==> src/rtl/cl_muxn_reg_pkg.sv <==
// Shared definitions for the one-hot select control blocks: output-buffer state,
// channel slicing, the illegal-select rule and the saturating counter.
package cl_muxn_reg_pkg;

   typedef enum logic {
      ST_EMPTY = 1'b0,
      ST_FULL  = 1'b1
   } buf_state_t;

   // Channel k lives at bits [k*dw +: dw] of the flattened data bus, channel 0 at the LSBs.
   function automatic int unsigned chan_lsb(input int unsigned ch, input int unsigned dw);
      return ch * dw;
   endfunction

   // A select is illegal when no bit or more than one bit is set.
   function automatic logic sel_illegal(input logic onehot, input logic zero);
      return zero || !onehot;
   endfunction

   // Saturating increment for a counter that is w bits wide (w <= 32).
   function automatic logic [31:0] sat_inc(input logic [31:0] cnt, input int unsigned w);
      logic [31:0] max_val;
      max_val = (w >= 32) ? 32'hFFFF_FFFF : ((32'd1 << w) - 32'd1);
      return (cnt >= max_val) ? max_val : cnt + 32'd1;
   endfunction

endpackage

==> src/rtl/cl_onehot_chk.sv <==
// Classifies a select vector as exactly-one-hot and/or all-zero.
module cl_onehot_chk #(
   parameter int NUM_CH = 4
) (
   input  logic [NUM_CH-1:0] i_sel,
   output logic              o_onehot,
   output logic              o_zero
);

   logic seen;
   logic multi;

   always_comb begin
      seen  = 1'b0;
      multi = 1'b0;
      for (int k = 0; k < NUM_CH; k++) begin
         if (i_sel[k]) begin
            if (seen) multi = 1'b1;
            seen = 1'b1;
         end
      end
      o_onehot = seen && !multi;
      o_zero   = !seen;
   end

endmodule

==> src/rtl/cl_muxn_reg.sv <==
// N-way one-hot data selector with a single registered output beat, valid/ready
// on both sides, and sticky logging of illegal selects.
module cl_muxn_reg
   import cl_muxn_reg_pkg::*;
#(
   parameter int NUM_CH     = 4,
   parameter int DATA_WIDTH = 5,
   parameter int ERR_CNT_W  = 8
) (
   input  logic                         i_clk,
   input  logic                         i_rst,
   input  logic [NUM_CH-1:0]            i_sel,
   input  logic                         i_sel_vld,
   output logic                         o_sel_rdy,
   input  logic [NUM_CH*DATA_WIDTH-1:0] i_data,
   output logic [DATA_WIDTH-1:0]        o_data,
   output logic                         o_vld,
   input  logic                         i_rdy,
   output logic                         o_err,
   output logic [NUM_CH-1:0]            o_err_sel,
   output logic [ERR_CNT_W-1:0]         o_err_cnt,
   input  logic                         i_err_clr
);

   // Handshake: a select transfers on any edge where i_sel_vld && o_sel_rdy;
   // an output beat transfers on any edge where o_vld && i_rdy. Neither side
   // may withdraw or change a presented beat before it transfers.

   buf_state_t            state;
   logic                  sel_onehot;
   logic                  sel_zero;
   logic                  accept;
   logic                  legal_acc;
   logic                  illegal_acc;
   logic [DATA_WIDTH-1:0] ch_data [NUM_CH];
   logic [DATA_WIDTH-1:0] sel_data;
   logic [31:0]           cnt_inc;

   cl_onehot_chk #(
      .NUM_CH (NUM_CH)
   ) u_onehot_chk (
      .i_sel    (i_sel),
      .o_onehot (sel_onehot),
      .o_zero   (sel_zero)
   );

   for (genvar k = 0; k < NUM_CH; k++) begin : g_slice
      assign ch_data[k] = i_data[chan_lsb(k, DATA_WIDTH) +: DATA_WIDTH];
   end

   // AND-OR mux; only meaningful when the select is one-hot.
   always_comb begin
      sel_data = '0;
      for (int k = 0; k < NUM_CH; k++) begin
         if (i_sel[k]) sel_data = sel_data | ch_data[k];
      end
   end

   assign o_vld       = (state == ST_FULL);
   assign o_sel_rdy   = !o_vld || i_rdy;
   assign accept      = i_sel_vld && o_sel_rdy;
   assign illegal_acc = accept && sel_illegal(sel_onehot, sel_zero);
   assign legal_acc   = accept && !sel_illegal(sel_onehot, sel_zero);
   assign cnt_inc     = sat_inc(32'(o_err_cnt), ERR_CNT_W);

   always_ff @(posedge i_clk) begin
      if (i_rst) begin
         state  <= ST_EMPTY;
         o_data <= '0;
      end else begin
         case (state)
            ST_EMPTY: begin
               if (legal_acc) begin
                  state  <= ST_FULL;
                  o_data <= sel_data;
               end
            end
            ST_FULL: begin
               // A legal accept here implies i_rdy, so the old beat leaves as the new one lands.
               if (legal_acc) begin
                  o_data <= sel_data;
               end else if (i_rdy) begin
                  state <= ST_EMPTY;
               end
            end
            default: state <= ST_EMPTY;
         endcase
      end
   end

   always_ff @(posedge i_clk) begin
      if (i_rst) begin
         o_err     <= 1'b0;
         o_err_sel <= '0;
         o_err_cnt <= '0;
      end else if (illegal_acc) begin
         // A simultaneous clear loses to the new error, which then counts as the first one.
         o_err <= 1'b1;
         if (!o_err || i_err_clr) o_err_sel <= i_sel;
         if (i_err_clr) o_err_cnt <= ERR_CNT_W'(1);
         else           o_err_cnt <= cnt_inc[ERR_CNT_W-1:0];
      end else if (i_err_clr) begin
         o_err     <= 1'b0;
         o_err_sel <= '0;
         o_err_cnt <= '0;
      end
   end

endmodule

==> config.mk <==
export PLATFORM = asap7
export DESIGN_NAME = cl_muxn_reg
export DESIGN_NICKNAME = d
export VERILOG_FILES = /design/src/rtl/cl_muxn_reg_pkg.sv /design/src/rtl/cl_onehot_chk.sv /design/src/rtl/cl_muxn_reg.sv
export SDC_FILE = /design/constraint.sdc
export NUM_CORES = 1
export LEC_CHECK = 0
export ABC_AREA = 1
export CAP_MARGIN = 10
export CORE_UTILIZATION = 40
export CORNER = BC
export DETAILED_ROUTE_END_ITERATION = 10
export DONT_BUFFER_PORTS = 1
export SLEW_MARGIN = 15
export SYNTH_ARGS = -nofsm -noshare
export SYNTH_HDL_FRONTEND = slang
export SYNTH_SLANG_ARGS = --single-unit
export TNS_END_PERCENT = 5
==> constraint.sdc <==
# times in ps, capacitances in fF
create_clock -name i_clk -period 200 [get_ports i_clk]
set_clock_uncertainty 5 [all_clocks]
set_input_delay 10 -clock i_clk [delete_from_list [all_inputs] [get_ports i_clk]]
set_output_delay 10 -clock i_clk [all_outputs]
set_load 10 [all_outputs]
==> flow_summary.json, run 1 <==
{
  "status": "complete, no violations",
  "p_leak_nw": 13.2,
  "synthSimpleGateAreaFrac_pct": 25.3,
  "cts_setup_buffers": 0,
  "avgSynthCellArea_um2": 0.123,
  "cts_hold_buffers": 32,
  "synth_xor_area_share_pct": 4.25,
  "synthAdderAreaFrac_pct": 0,
  "cts_tree": "built",
  "r2r-start": "o_err_cnt[0]",
  "worst_pin_slew_ps": 81.2,
  "dr.pass1.iters": 3,
  "setup_viol_count_final": 0,
  "synth_cell_types": 20,
  "clk_pin_slew_ps": 26,
  "ys_seq_elements": 19,
  "drt_wl_total_um": 381,
  "vias_per_cell": 5.57,
  "fin_setup_tns_ps": 0,
  "seq_area_frac_synth_pct": 29.3,
  "hold_path_class": "in2reg",
  "numCtsBuffers": 3,
  "fin_crit_sh_pct": 92.4,
  "cts_sinks": 19,
  "gp_congestion": 0.508,
  "crit_path_end_kind": "register",
  "cts_root_buffer": "BUFx2",
  "maxCapViolations": 0,
  "drive_gt1_share_pct": 34.2,
  "cp-start-kind": "register",
  "drc": 0,
  "track_usage_pct": 6.24,
  "portBuffers": 0,
  "rows": 25,
  "slew_headroom_pct": 74.6,
  "wl_m2_um": 142,
  "die_w_um": 8.87,
  "worstPathMaxFanout": 6,
  "startpoint": "o_err_cnt[0]",
  "slew_violations": 0,
  "fp.dieH_um": 8.87,
  "r2r_cells": 8,
  "min_period_ps": 185,
  "ys_warn_count": 1,
  "hold_viol": 0,
  "grt_pass1_wl_um": 635,
  "dpl.cell_count": 204,
  "place_ws_ps": 19.8,
  "first_global_vias": 1443,
  "critPathMaxStageDelay_ps": 54,
  "clockBufferDepth": 2,
  "syn_area_um2": 18.9,
  "worstPathRequired_ps": 232,
  "die_area_um2": 78.7,
  "grt_max_degree": 17,
  "criticalPathCategory": "reg2reg",
  "coreArea_um2": 45.9,
  "synth_compound_area_share_pct": 30.0,
  "avgRoutedWirePerCell_um": 1.59,
  "synth_comb_area_leader": "compound AO/OA/AOI/OAI gates",
  "worstSetupEndpoint": "o_err_cnt[4]",
  "dp_hpwl_um": 280,
  "rsz0062_at_grt": "no",
  "fmax_ghz": 5.41,
  "reg2reg_setup_slack_ps": 15,
  "grt_overflow": 0,
  "whs_ps": 4.53,
  "areaGrowthSynthToFinish_pct": 21.2,
  "htreeDepth": 1,
  "dr_wl_m3_um": 172,
  "arrival_ps": 217,
  "setup_ws_ps": 15.2,
  "ir_drop_uv": 3790,
  "cpMostUsedCell": "NAND2x1",
  "detail-route-antenna-nets": 0,
  "synth_fp_nets": 183,
  "drt_iter0_markers": 31,
  "vias": 1336,
  "fillers": 253,
  "clk_latency_ps": 34,
  "power_density_nw_per_um2": 15600,
  "nets": 220,
  "ios": 49,
  "m4_length_um": 30,
  "cp_cell_sequence": "NOR2x2 > NAND2x1 > NOR2x1 > NAND2x1 > NAND2x1 > NAND2x1 > AOI21x1 > BUFx2",
  "cts_resized": 0,
  "num_antenna_cells": 0,
  "final_cell_count_no_fill": 240,
  "slowest_stage": "DFFHQNx1",
  "worstReg2RegEnd": "o_err_cnt[4]",
  "netlist_instances": 154,
  "initial_core_util_pct": 41.1
}
-- where the power goes --
| part | leakage (nW) | switching, mW | internal (mW) | total, mW |
|---|---|---|---|---|
| clock network | 0.359 | 0.0474 | 0.0542 | 0.102 |
| logic | 9.76 | 0.0652 | 0.0364 | 0.102 |
| registers | 3.11 | 0.00335 | 0.151 | 0.155 |
| total | 13.2 | 0.116 | 0.242 | 0.358 |
-- cell usage after synthesis --
master	instances	area [µm²]
AO22x1	10	1.31
BUFx2	3	0.219
OA21x2	8	0.816
AND2x2	3	0.262
BUFx3	1	0.0875
DFFHQNx1	19	5.54
NOR2x2	2	0.292
NAND2x1	21	1.84
NOR2x1	16	1.40
AND3x1	2	0.175
OAI22x1	1	0.146
AOI21x1	18	2.10
BUFx6f	5	0.729
NOR3x1	1	0.160
XNOR2x2	1	0.160
OAI21x1	11	1.28
XOR2x2	4	0.642
INVx2	2	0.117
INVx1	22	0.962
NAND3x1	4	0.642
-- flip-flops by register name (all words and copies together), names as in the netlist --
name / flops
o_err_cnt: 8
o_vld: 1
o_err: 1
o_err_sel: 4
o_data: 5
-- through the flow --
stage / utilization [%] / total power [mW] / area, µm²
global placement: 43.7 / 0.239 / 20.1
floorplan: - / 0.248 / 18.9
detailed placement: 43.7 / 0.240 / 20.1
finish: 49.8 / 0.358 / 22.9
CTS: 49.8 / 0.360 / 22.9
global route: 49.8 / 0.369 / 22.9
-- routing by layer --
layer / share of wire, % / global-route usage, %
M6: 0 / 0
M7: 0 / 0
M2: 37 / 12.9
M5: 9.2 / 2.60
M3: 45 / 12.4
M4: 7.9 / 2.38
-- placed cells by master, fill, tap and decap left out, types with 3 or more instances in the layout --
| master | count |
|---|---|
| INVx1 | 22 |
| NOR2x1 | 16 |
| BUFx2 | 35 |
| XOR2x2 | 4 |
| NAND3x1 | 4 |
| DFFHQNx1 | 19 |
| AOI21x1 | 18 |
| BUFx3 | 9 |
| OA21x2 | 8 |
| NAND2x1 | 21 |
| AND2x2 | 3 |
| OAI21x1 | 11 |
| AO22x1 | 10 |
-- final cells by class --
type	instances	area (µm²)	area share [%]
clock buffer	4	0.452	1.98
inverter	24	1.08	4.72
multi-input combinational	102	11.2	49.1
sequential	19	5.54	24.2
tap	50	1.46	6.37
timing repair buffer	41	3.12	13.6
-- worst max-delay path: cells and delay by family (launching register included) --
family,cells,cell delay [ps]
DFF,1,54
buffers and inverters,1,16
and+or+nand+nor,6,105
AOI/OAI and AO/OA,1,7
-- kinds of logic (layout without fill, tap and decap cells) --
family          count (synthesis)  count (layout)
simple gates                   49              49
compound gates                 48              48
buf+inv                        33              69
flops                          19              19
xor+xnor                        5               5
-- worst min-delay path by stage --
stage                  start            to  slack (ps)  depth (start not counted)
floorplan              i_rdy         o_vld          18                          2
detailed placement     i_rst  o_err_cnt[4]           3                          1
CTS                 i_sel[2]  o_err_sel[2]           3                          4
global route           i_rdy         o_vld           4                          4
global placement       i_rst  o_err_cnt[5]           3                          1
finish                 i_rdy         o_vld           5                          4
(Power assumes the default switching activity.)
==> run 2, diff against run 1 <==
--- a/config.mk
+++ b/config.mk
@@ -7,7 +7,7 @@
 export LEC_CHECK = 0
 export ABC_AREA = 1
 export CAP_MARGIN = 10
-export CORE_UTILIZATION = 40
+export CORE_UTILIZATION = 46
 export CORNER = BC
 export DETAILED_ROUTE_END_ITERATION = 10
 export DONT_BUFFER_PORTS = 1
==> constraint.sdc (replaced) <==
# times in ps, capacitances in fF
create_clock -name i_clk -period 210 [get_ports i_clk]
set_clock_uncertainty 5 [all_clocks]
set_input_delay 10.5 -clock i_clk [delete_from_list [all_inputs] [get_ports i_clk]]
set_output_delay 10.5 -clock i_clk [all_outputs]
set_load 10 [all_outputs]
==> flow_summary.json, run 2 (synthesized netlist as in run 1, its figures left out) <==
{
  "place_ws_ps": 26.0,
  "drc": 0,
  "vias": 1372,
  "dr_wl_m3_um": 160,
  "first_global_vias": 1430,
  "crit_buf_inv": 3,
  "drive_gt1_share_pct": 33.5,
  "worstPathRequired_ps": 232,
  "final_common_cell": "BUFx2",
  "drt_iter0_markers": 21,
  "grt_max_degree": 17,
  "crit_path_end_kind": "register",
  "rsz0062_at_grt": "no",
  "die_area_um2": 70.7,
  "rows": 23,
  "dr.pass1.iters": 4,
  "nets": 218,
  "fillers": 234,
  "clk_pin_slew_ps": 28,
  "detail-route-antenna-nets": 0,
  "drt_wl_total_um": 372,
  "most-common-layout-cells": "37 x BUFx2, 22 x INVx1, 21 x NAND2x1",
  "largest_reg_flops": 8,
  "die_w_um": 8.41,
  "fp.dieH_um": 8.41,
  "cpMostUsedCell": "AOI21x1",
  "reg_top3": "o_err_cnt: 8 flops, o_data: 5 flops, o_err_sel: 4 flops",
  "vias_per_cell": 5.86,
  "htreeDepth": 1,
  "ir_drop_uv": 5150,
  "clockBufferDepth": 2,
  "cts_resized": 0,
  "status": "complete, no violations",
  "critPathMaxStageDelay_ps": 44,
  "cp_cell_sequence": "NOR2x1 > INVx2 > NAND2x1 > INVx1 > AOI21x1 > OAI21x1 > AOI21x1 > BUFx2",
  "top_register": "o_err_cnt",
  "worst_pin_slew_ps": 81.2,
  "num_antenna_cells": 0,
  "criticalPathCategory": "reg2reg",
  "fin_setup_tns_ps": 0,
  "cts_sinks": 19,
  "cts_root_buffer": "BUFx2",
  "slowest_stage": "DFFHQNx1",
  "portBuffers": 0,
  "m4_length_um": 34,
  "hold_viol": 0,
  "setup_ws_ps": 19.1,
  "initial_core_util_pct": 47.7,
  "gp_congestion": 0.490,
  "worstPathMaxFanout": 10,
  "wl_m2_um": 143,
  "p_leak_nw": 13.0,
  "grt_overflow": 0,
  "coreArea_um2": 39.6,
  "slew_violations": 0,
  "setup_viol_count_final": 0,
  "dp_hpwl_um": 283,
  "min_period_ps": 191,
  "cp-start-kind": "register",
  "track_usage_pct": 6.99,
  "areaGrowthSynthToFinish_pct": 19.5,
  "power_density_nw_per_um2": 15100,
  "clk_latency_ps": 35,
  "avgRoutedWirePerCell_um": 1.59,
  "maxCapViolations": 0,
  "ios": 49,
  "grt_pass1_wl_um": 620,
  "arrival_ps": 213,
  "fmax_ghz": 5.24,
  "numCtsBuffers": 3,
  "hold_path_class": "in2reg",
  "path_delay_family": "compound AO/OA/AOI/OAI gates",
  "cts_tree": "built",
  "fin_crit_sh_pct": 90.9,
  "slew_headroom_pct": 74.6
}
==> run 2: cell count changes in the layout (fill, tap and decap cells not counted), sizes merged <==
cell | before | now
BUF | 45 | 43
==> run 2: final cells by class <==
cell class / count / area, µm² / share of cell area [%]
Sequential cell: 19 / 5.54 / 24.6
Inverter: 24 / 1.08 / 4.78
Tap cell: 46 / 1.34 / 5.95
Clock buffer: 4 / 0.452 / 2.00
Multi-Input combinational cell: 102 / 11.2 / 49.8
Timing Repair Buffer: 39 / 2.92 / 12.9
==> run 2: layer usage <==
layer / track usage [%] / part of all wire (%) / up-vias
M1: - / - / 562
M2: 15.2 / 38 / 697
M3: 13.0 / 43 / 76
M4: 2.64 / 9.1 / 37
M5: 3.47 / 9.1 / 0
M6: 0 / 0 / 0
M7: 0 / 0 / -
==> run 2: worst reg2reg max path, stage delays in order (launching register included) <==
cell      delay [ps]
DFFHQNx1          44
NOR2x1            14
INVx2              7
NAND2x1           15
INVx1             16
AOI21x1           41
OAI21x1           15
AOI21x1           11
BUFx2             16
==> run 2: power breakdown <==
group | total, mW | leakage (nW) | switching, mW | internal [mW]
clock | 0.0983 | 0.359 | 0.0467 | 0.0516
sequential | 0.148 | 3.11 | 0.00328 | 0.144
combinational | 0.0948 | 9.51 | 0.0612 | 0.0335
==> run 2: repair_timing <==
item,in CTS,in global routing
hold buffers,33,1
setup buffers,0,0
endpoints found under the hold margin,19,1
==> run 2: per-stage QoR <==
step           utilization, %  power, mW  std cells  area [µm²]  hold slack (ps)
6_report                 57.0      0.341        234        22.6             4.93
5_1_grt                  57.0      0.351        234        22.6             3.09
4_1_cts                  56.8      0.342        233        22.5           0.0253
3_5_place_dp             49.6      0.227        196        19.6             4.36
3_3_place_gp             49.6      0.226        196        19.6             2.95
2_1_floorplan               -      0.236        154        18.9             18.9
==> run 2: path summary, 6_finish.rpt <==
path | from | endpoint | slack [ps] | depth (start not counted)
worst max-delay path | o_vld | o_err_sel[0] | 19 | 8
worst max register to register | o_vld | o_err_sel[0] | 19 | 8
worst min-delay path | i_sel_vld | o_err | 5 | 3
worst min register to register | o_err_cnt[7] | o_err_cnt[6] | 43 | 3
==> run 3, diff against run 2 <==
--- a/config.mk
+++ b/config.mk
@@ -11,6 +11,7 @@
 export CORNER = BC
 export DETAILED_ROUTE_END_ITERATION = 10
 export DONT_BUFFER_PORTS = 1
+export PLACE_DENSITY = 0.66
 export SLEW_MARGIN = 15
 export SYNTH_ARGS = -nofsm -noshare
 export SYNTH_HDL_FRONTEND = slang
==> constraint.sdc (replaced) <==
# times in ps, capacitances in fF
create_clock -name i_clk -period 167 [get_ports i_clk]
set_clock_uncertainty 5 [all_clocks]
set_input_delay 8.35 -clock i_clk [delete_from_list [all_inputs] [get_ports i_clk]]
set_output_delay 8.35 -clock i_clk [all_outputs]
set_load 10 [all_outputs]
==> flow_summary.json, run 3 (synthesized netlist as in run 1, its figures left out) <==
{
  "dp_hpwl_um": 290,
  "fillers": 223,
  "cts_resized": 0,
  "cp_cell_sequence": "NOR2x1 > INVx3 > NAND2x2 > AOI21x1 > NAND3x1 > BUFx2 > AOI21x1",
  "clk_pin_slew_ps": 27,
  "slew_violations": 0,
  "rsz0062_at_grt": "no",
  "fmax_ghz": 6.18,
  "cts_root_buffer": "BUFx2",
  "cts_tree": "built",
  "areaGrowthSynthToFinish_pct": 27.7,
  "arrival_ps": 182,
  "slowest_stage": "DFFHQNx1",
  "cts_sinks": 19,
  "drc": 0,
  "power_mw": 0.441,
  "slew_headroom_pct": 76.7,
  "grt_pass1_wl_um": 612,
  "nets": 232,
  "reg_top3": "o_err_cnt: 8 flops, o_data: 5 flops, o_err_sel: 4 flops",
  "setup_viol_count_final": 0,
  "clockBufferDepth": 2,
  "criticalPathCategory": "reg2reg",
  "coreArea_um2": 39.6,
  "fin_setup_tns_ps": 0,
  "maxCapViolations": 0,
  "worstPathMaxFanout": 7,
  "p_leak_nw": 14.8,
  "detail-route-antenna-nets": 0,
  "ir_drop_uv": 6950,
  "grt_overflow": 0,
  "whs_ps": 1.82,
  "top_register": "o_err_cnt",
  "ios": 49,
  "dr.pass1.iters": 2,
  "die_area_um2": 70.7,
  "grt.m2_usage_pct": 14.1,
  "drt_wl_total_um": 381,
  "drt_iter0_markers": 11,
  "cts_setup_buffers": 0,
  "numCtsBuffers": 3,
  "hold_path_class": "in2reg",
  "largest_reg_flops": 8,
  "num_antenna_cells": 0,
  "gp_congestion": 0.506,
  "fp.dieH_um": 8.41,
  "cpMostUsedCell": "AOI21x1",
  "drive_gt1_share_pct": 40.6,
  "most-common-layout-cells": "34 x BUFx2, 21 x BUFx3, 20 x INVx1",
  "clk_latency_ps": 35,
  "critPathMaxStageDelay_ps": 44,
  "worst_pin_slew_ps": 74.5,
  "grt_max_degree": 17,
  "htreeDepth": 1,
  "first_global_vias": 1472,
  "vias": 1430,
  "cp-start-kind": "register",
  "status": "complete, no violations",
  "fin_crit_sh_pct": 97.0,
  "avgRoutedWirePerCell_um": 1.54,
  "track_usage_pct": 6.90,
  "worstPathRequired_ps": 187,
  "grt-busiest-layer": "M2",
  "min_period_ps": 162,
  "use_m3_pct": 13.6,
  "die_w_um": 8.41,
  "final_common_cell": "BUFx2",
  "grt_util_m4_pct": 2.64,
  "vias_per_cell": 5.77,
  "crit_path_end_kind": "register",
  "initial_core_util_pct": 47.7,
  "rows": 23,
  "power_density_nw_per_um2": 18300,
  "portBuffers": 0,
  "hold_viol": 0
}
## run 3: critical path: cells and delay by family, from the launching register on
family,cells,cell delay (ps)
AOI/OAI and AO/OA,2,39
buffers and inverters,2,26
DFF,1,44
and+or+nand+nor,3,36
## run 3: final timing paths
| kind | slack (ps) | endpoint | from | cells past startpoint |
|---|---|---|---|---|
| max | 5 | o_err_sel[2] | o_vld | 7 |
| min | 2 | o_err_sel[1] | i_sel[1] | 4 |
| max reg2reg | 5 | o_err_sel[2] | o_vld | 7 |
| min reg2reg | 40 | o_err_sel[3] | o_err_sel[3] | 3 |
## run 3: area by class of cell
| class | count | area, µm² | area share [%] |
|---|---|---|---|
| Multi-Input combinational cell | 102 | 11.4 | 47.3 |
| Clock buffer | 4 | 0.452 | 1.87 |
| Timing Repair Buffer | 53 | 4.24 | 17.6 |
| Tap cell | 46 | 1.34 | 5.56 |
| Sequential cell | 19 | 5.54 | 23.0 |
| Inverter | 24 | 1.14 | 4.72 |
## run 3: timing repair
item / CTS / global route
hold endpoints to repair: 19 / 0
setup endpoints to repair: 0 / 0
hold buffers: 31 / 0
## run 3: power breakdown
group	leakage, nW	switching, mW	internal [mW]
sequential	3.11	0.00358	0.181
clock	0.359	0.0583	0.0649
combinational	11.3	0.0807	0.0519
total	14.8	0.143	0.298
## run 3: routing by layer
metal	part of all wire [%]	wire, µm
M3	46	175
M2	37	140
M7	0	0
M6	0	0
M5	10	38
M4	6.8	26
## run 3: metrics by stage
step | util, % | setup WS [ps] | cells | instance area (µm²)
3_5_place_dp | 54.1 | 4.94 | 213 | 21.4
6_report | 60.9 | 5.07 | 248 | 24.1
2_1_floorplan | - | 0.429 | 154 | 19.1
3_3_place_gp | 54.1 | 7.65 | 213 | 21.4
5_1_grt | 60.9 | 0.00629 | 248 | 24.1
4_1_cts | 60.9 | 6.22 | 248 | 24.1
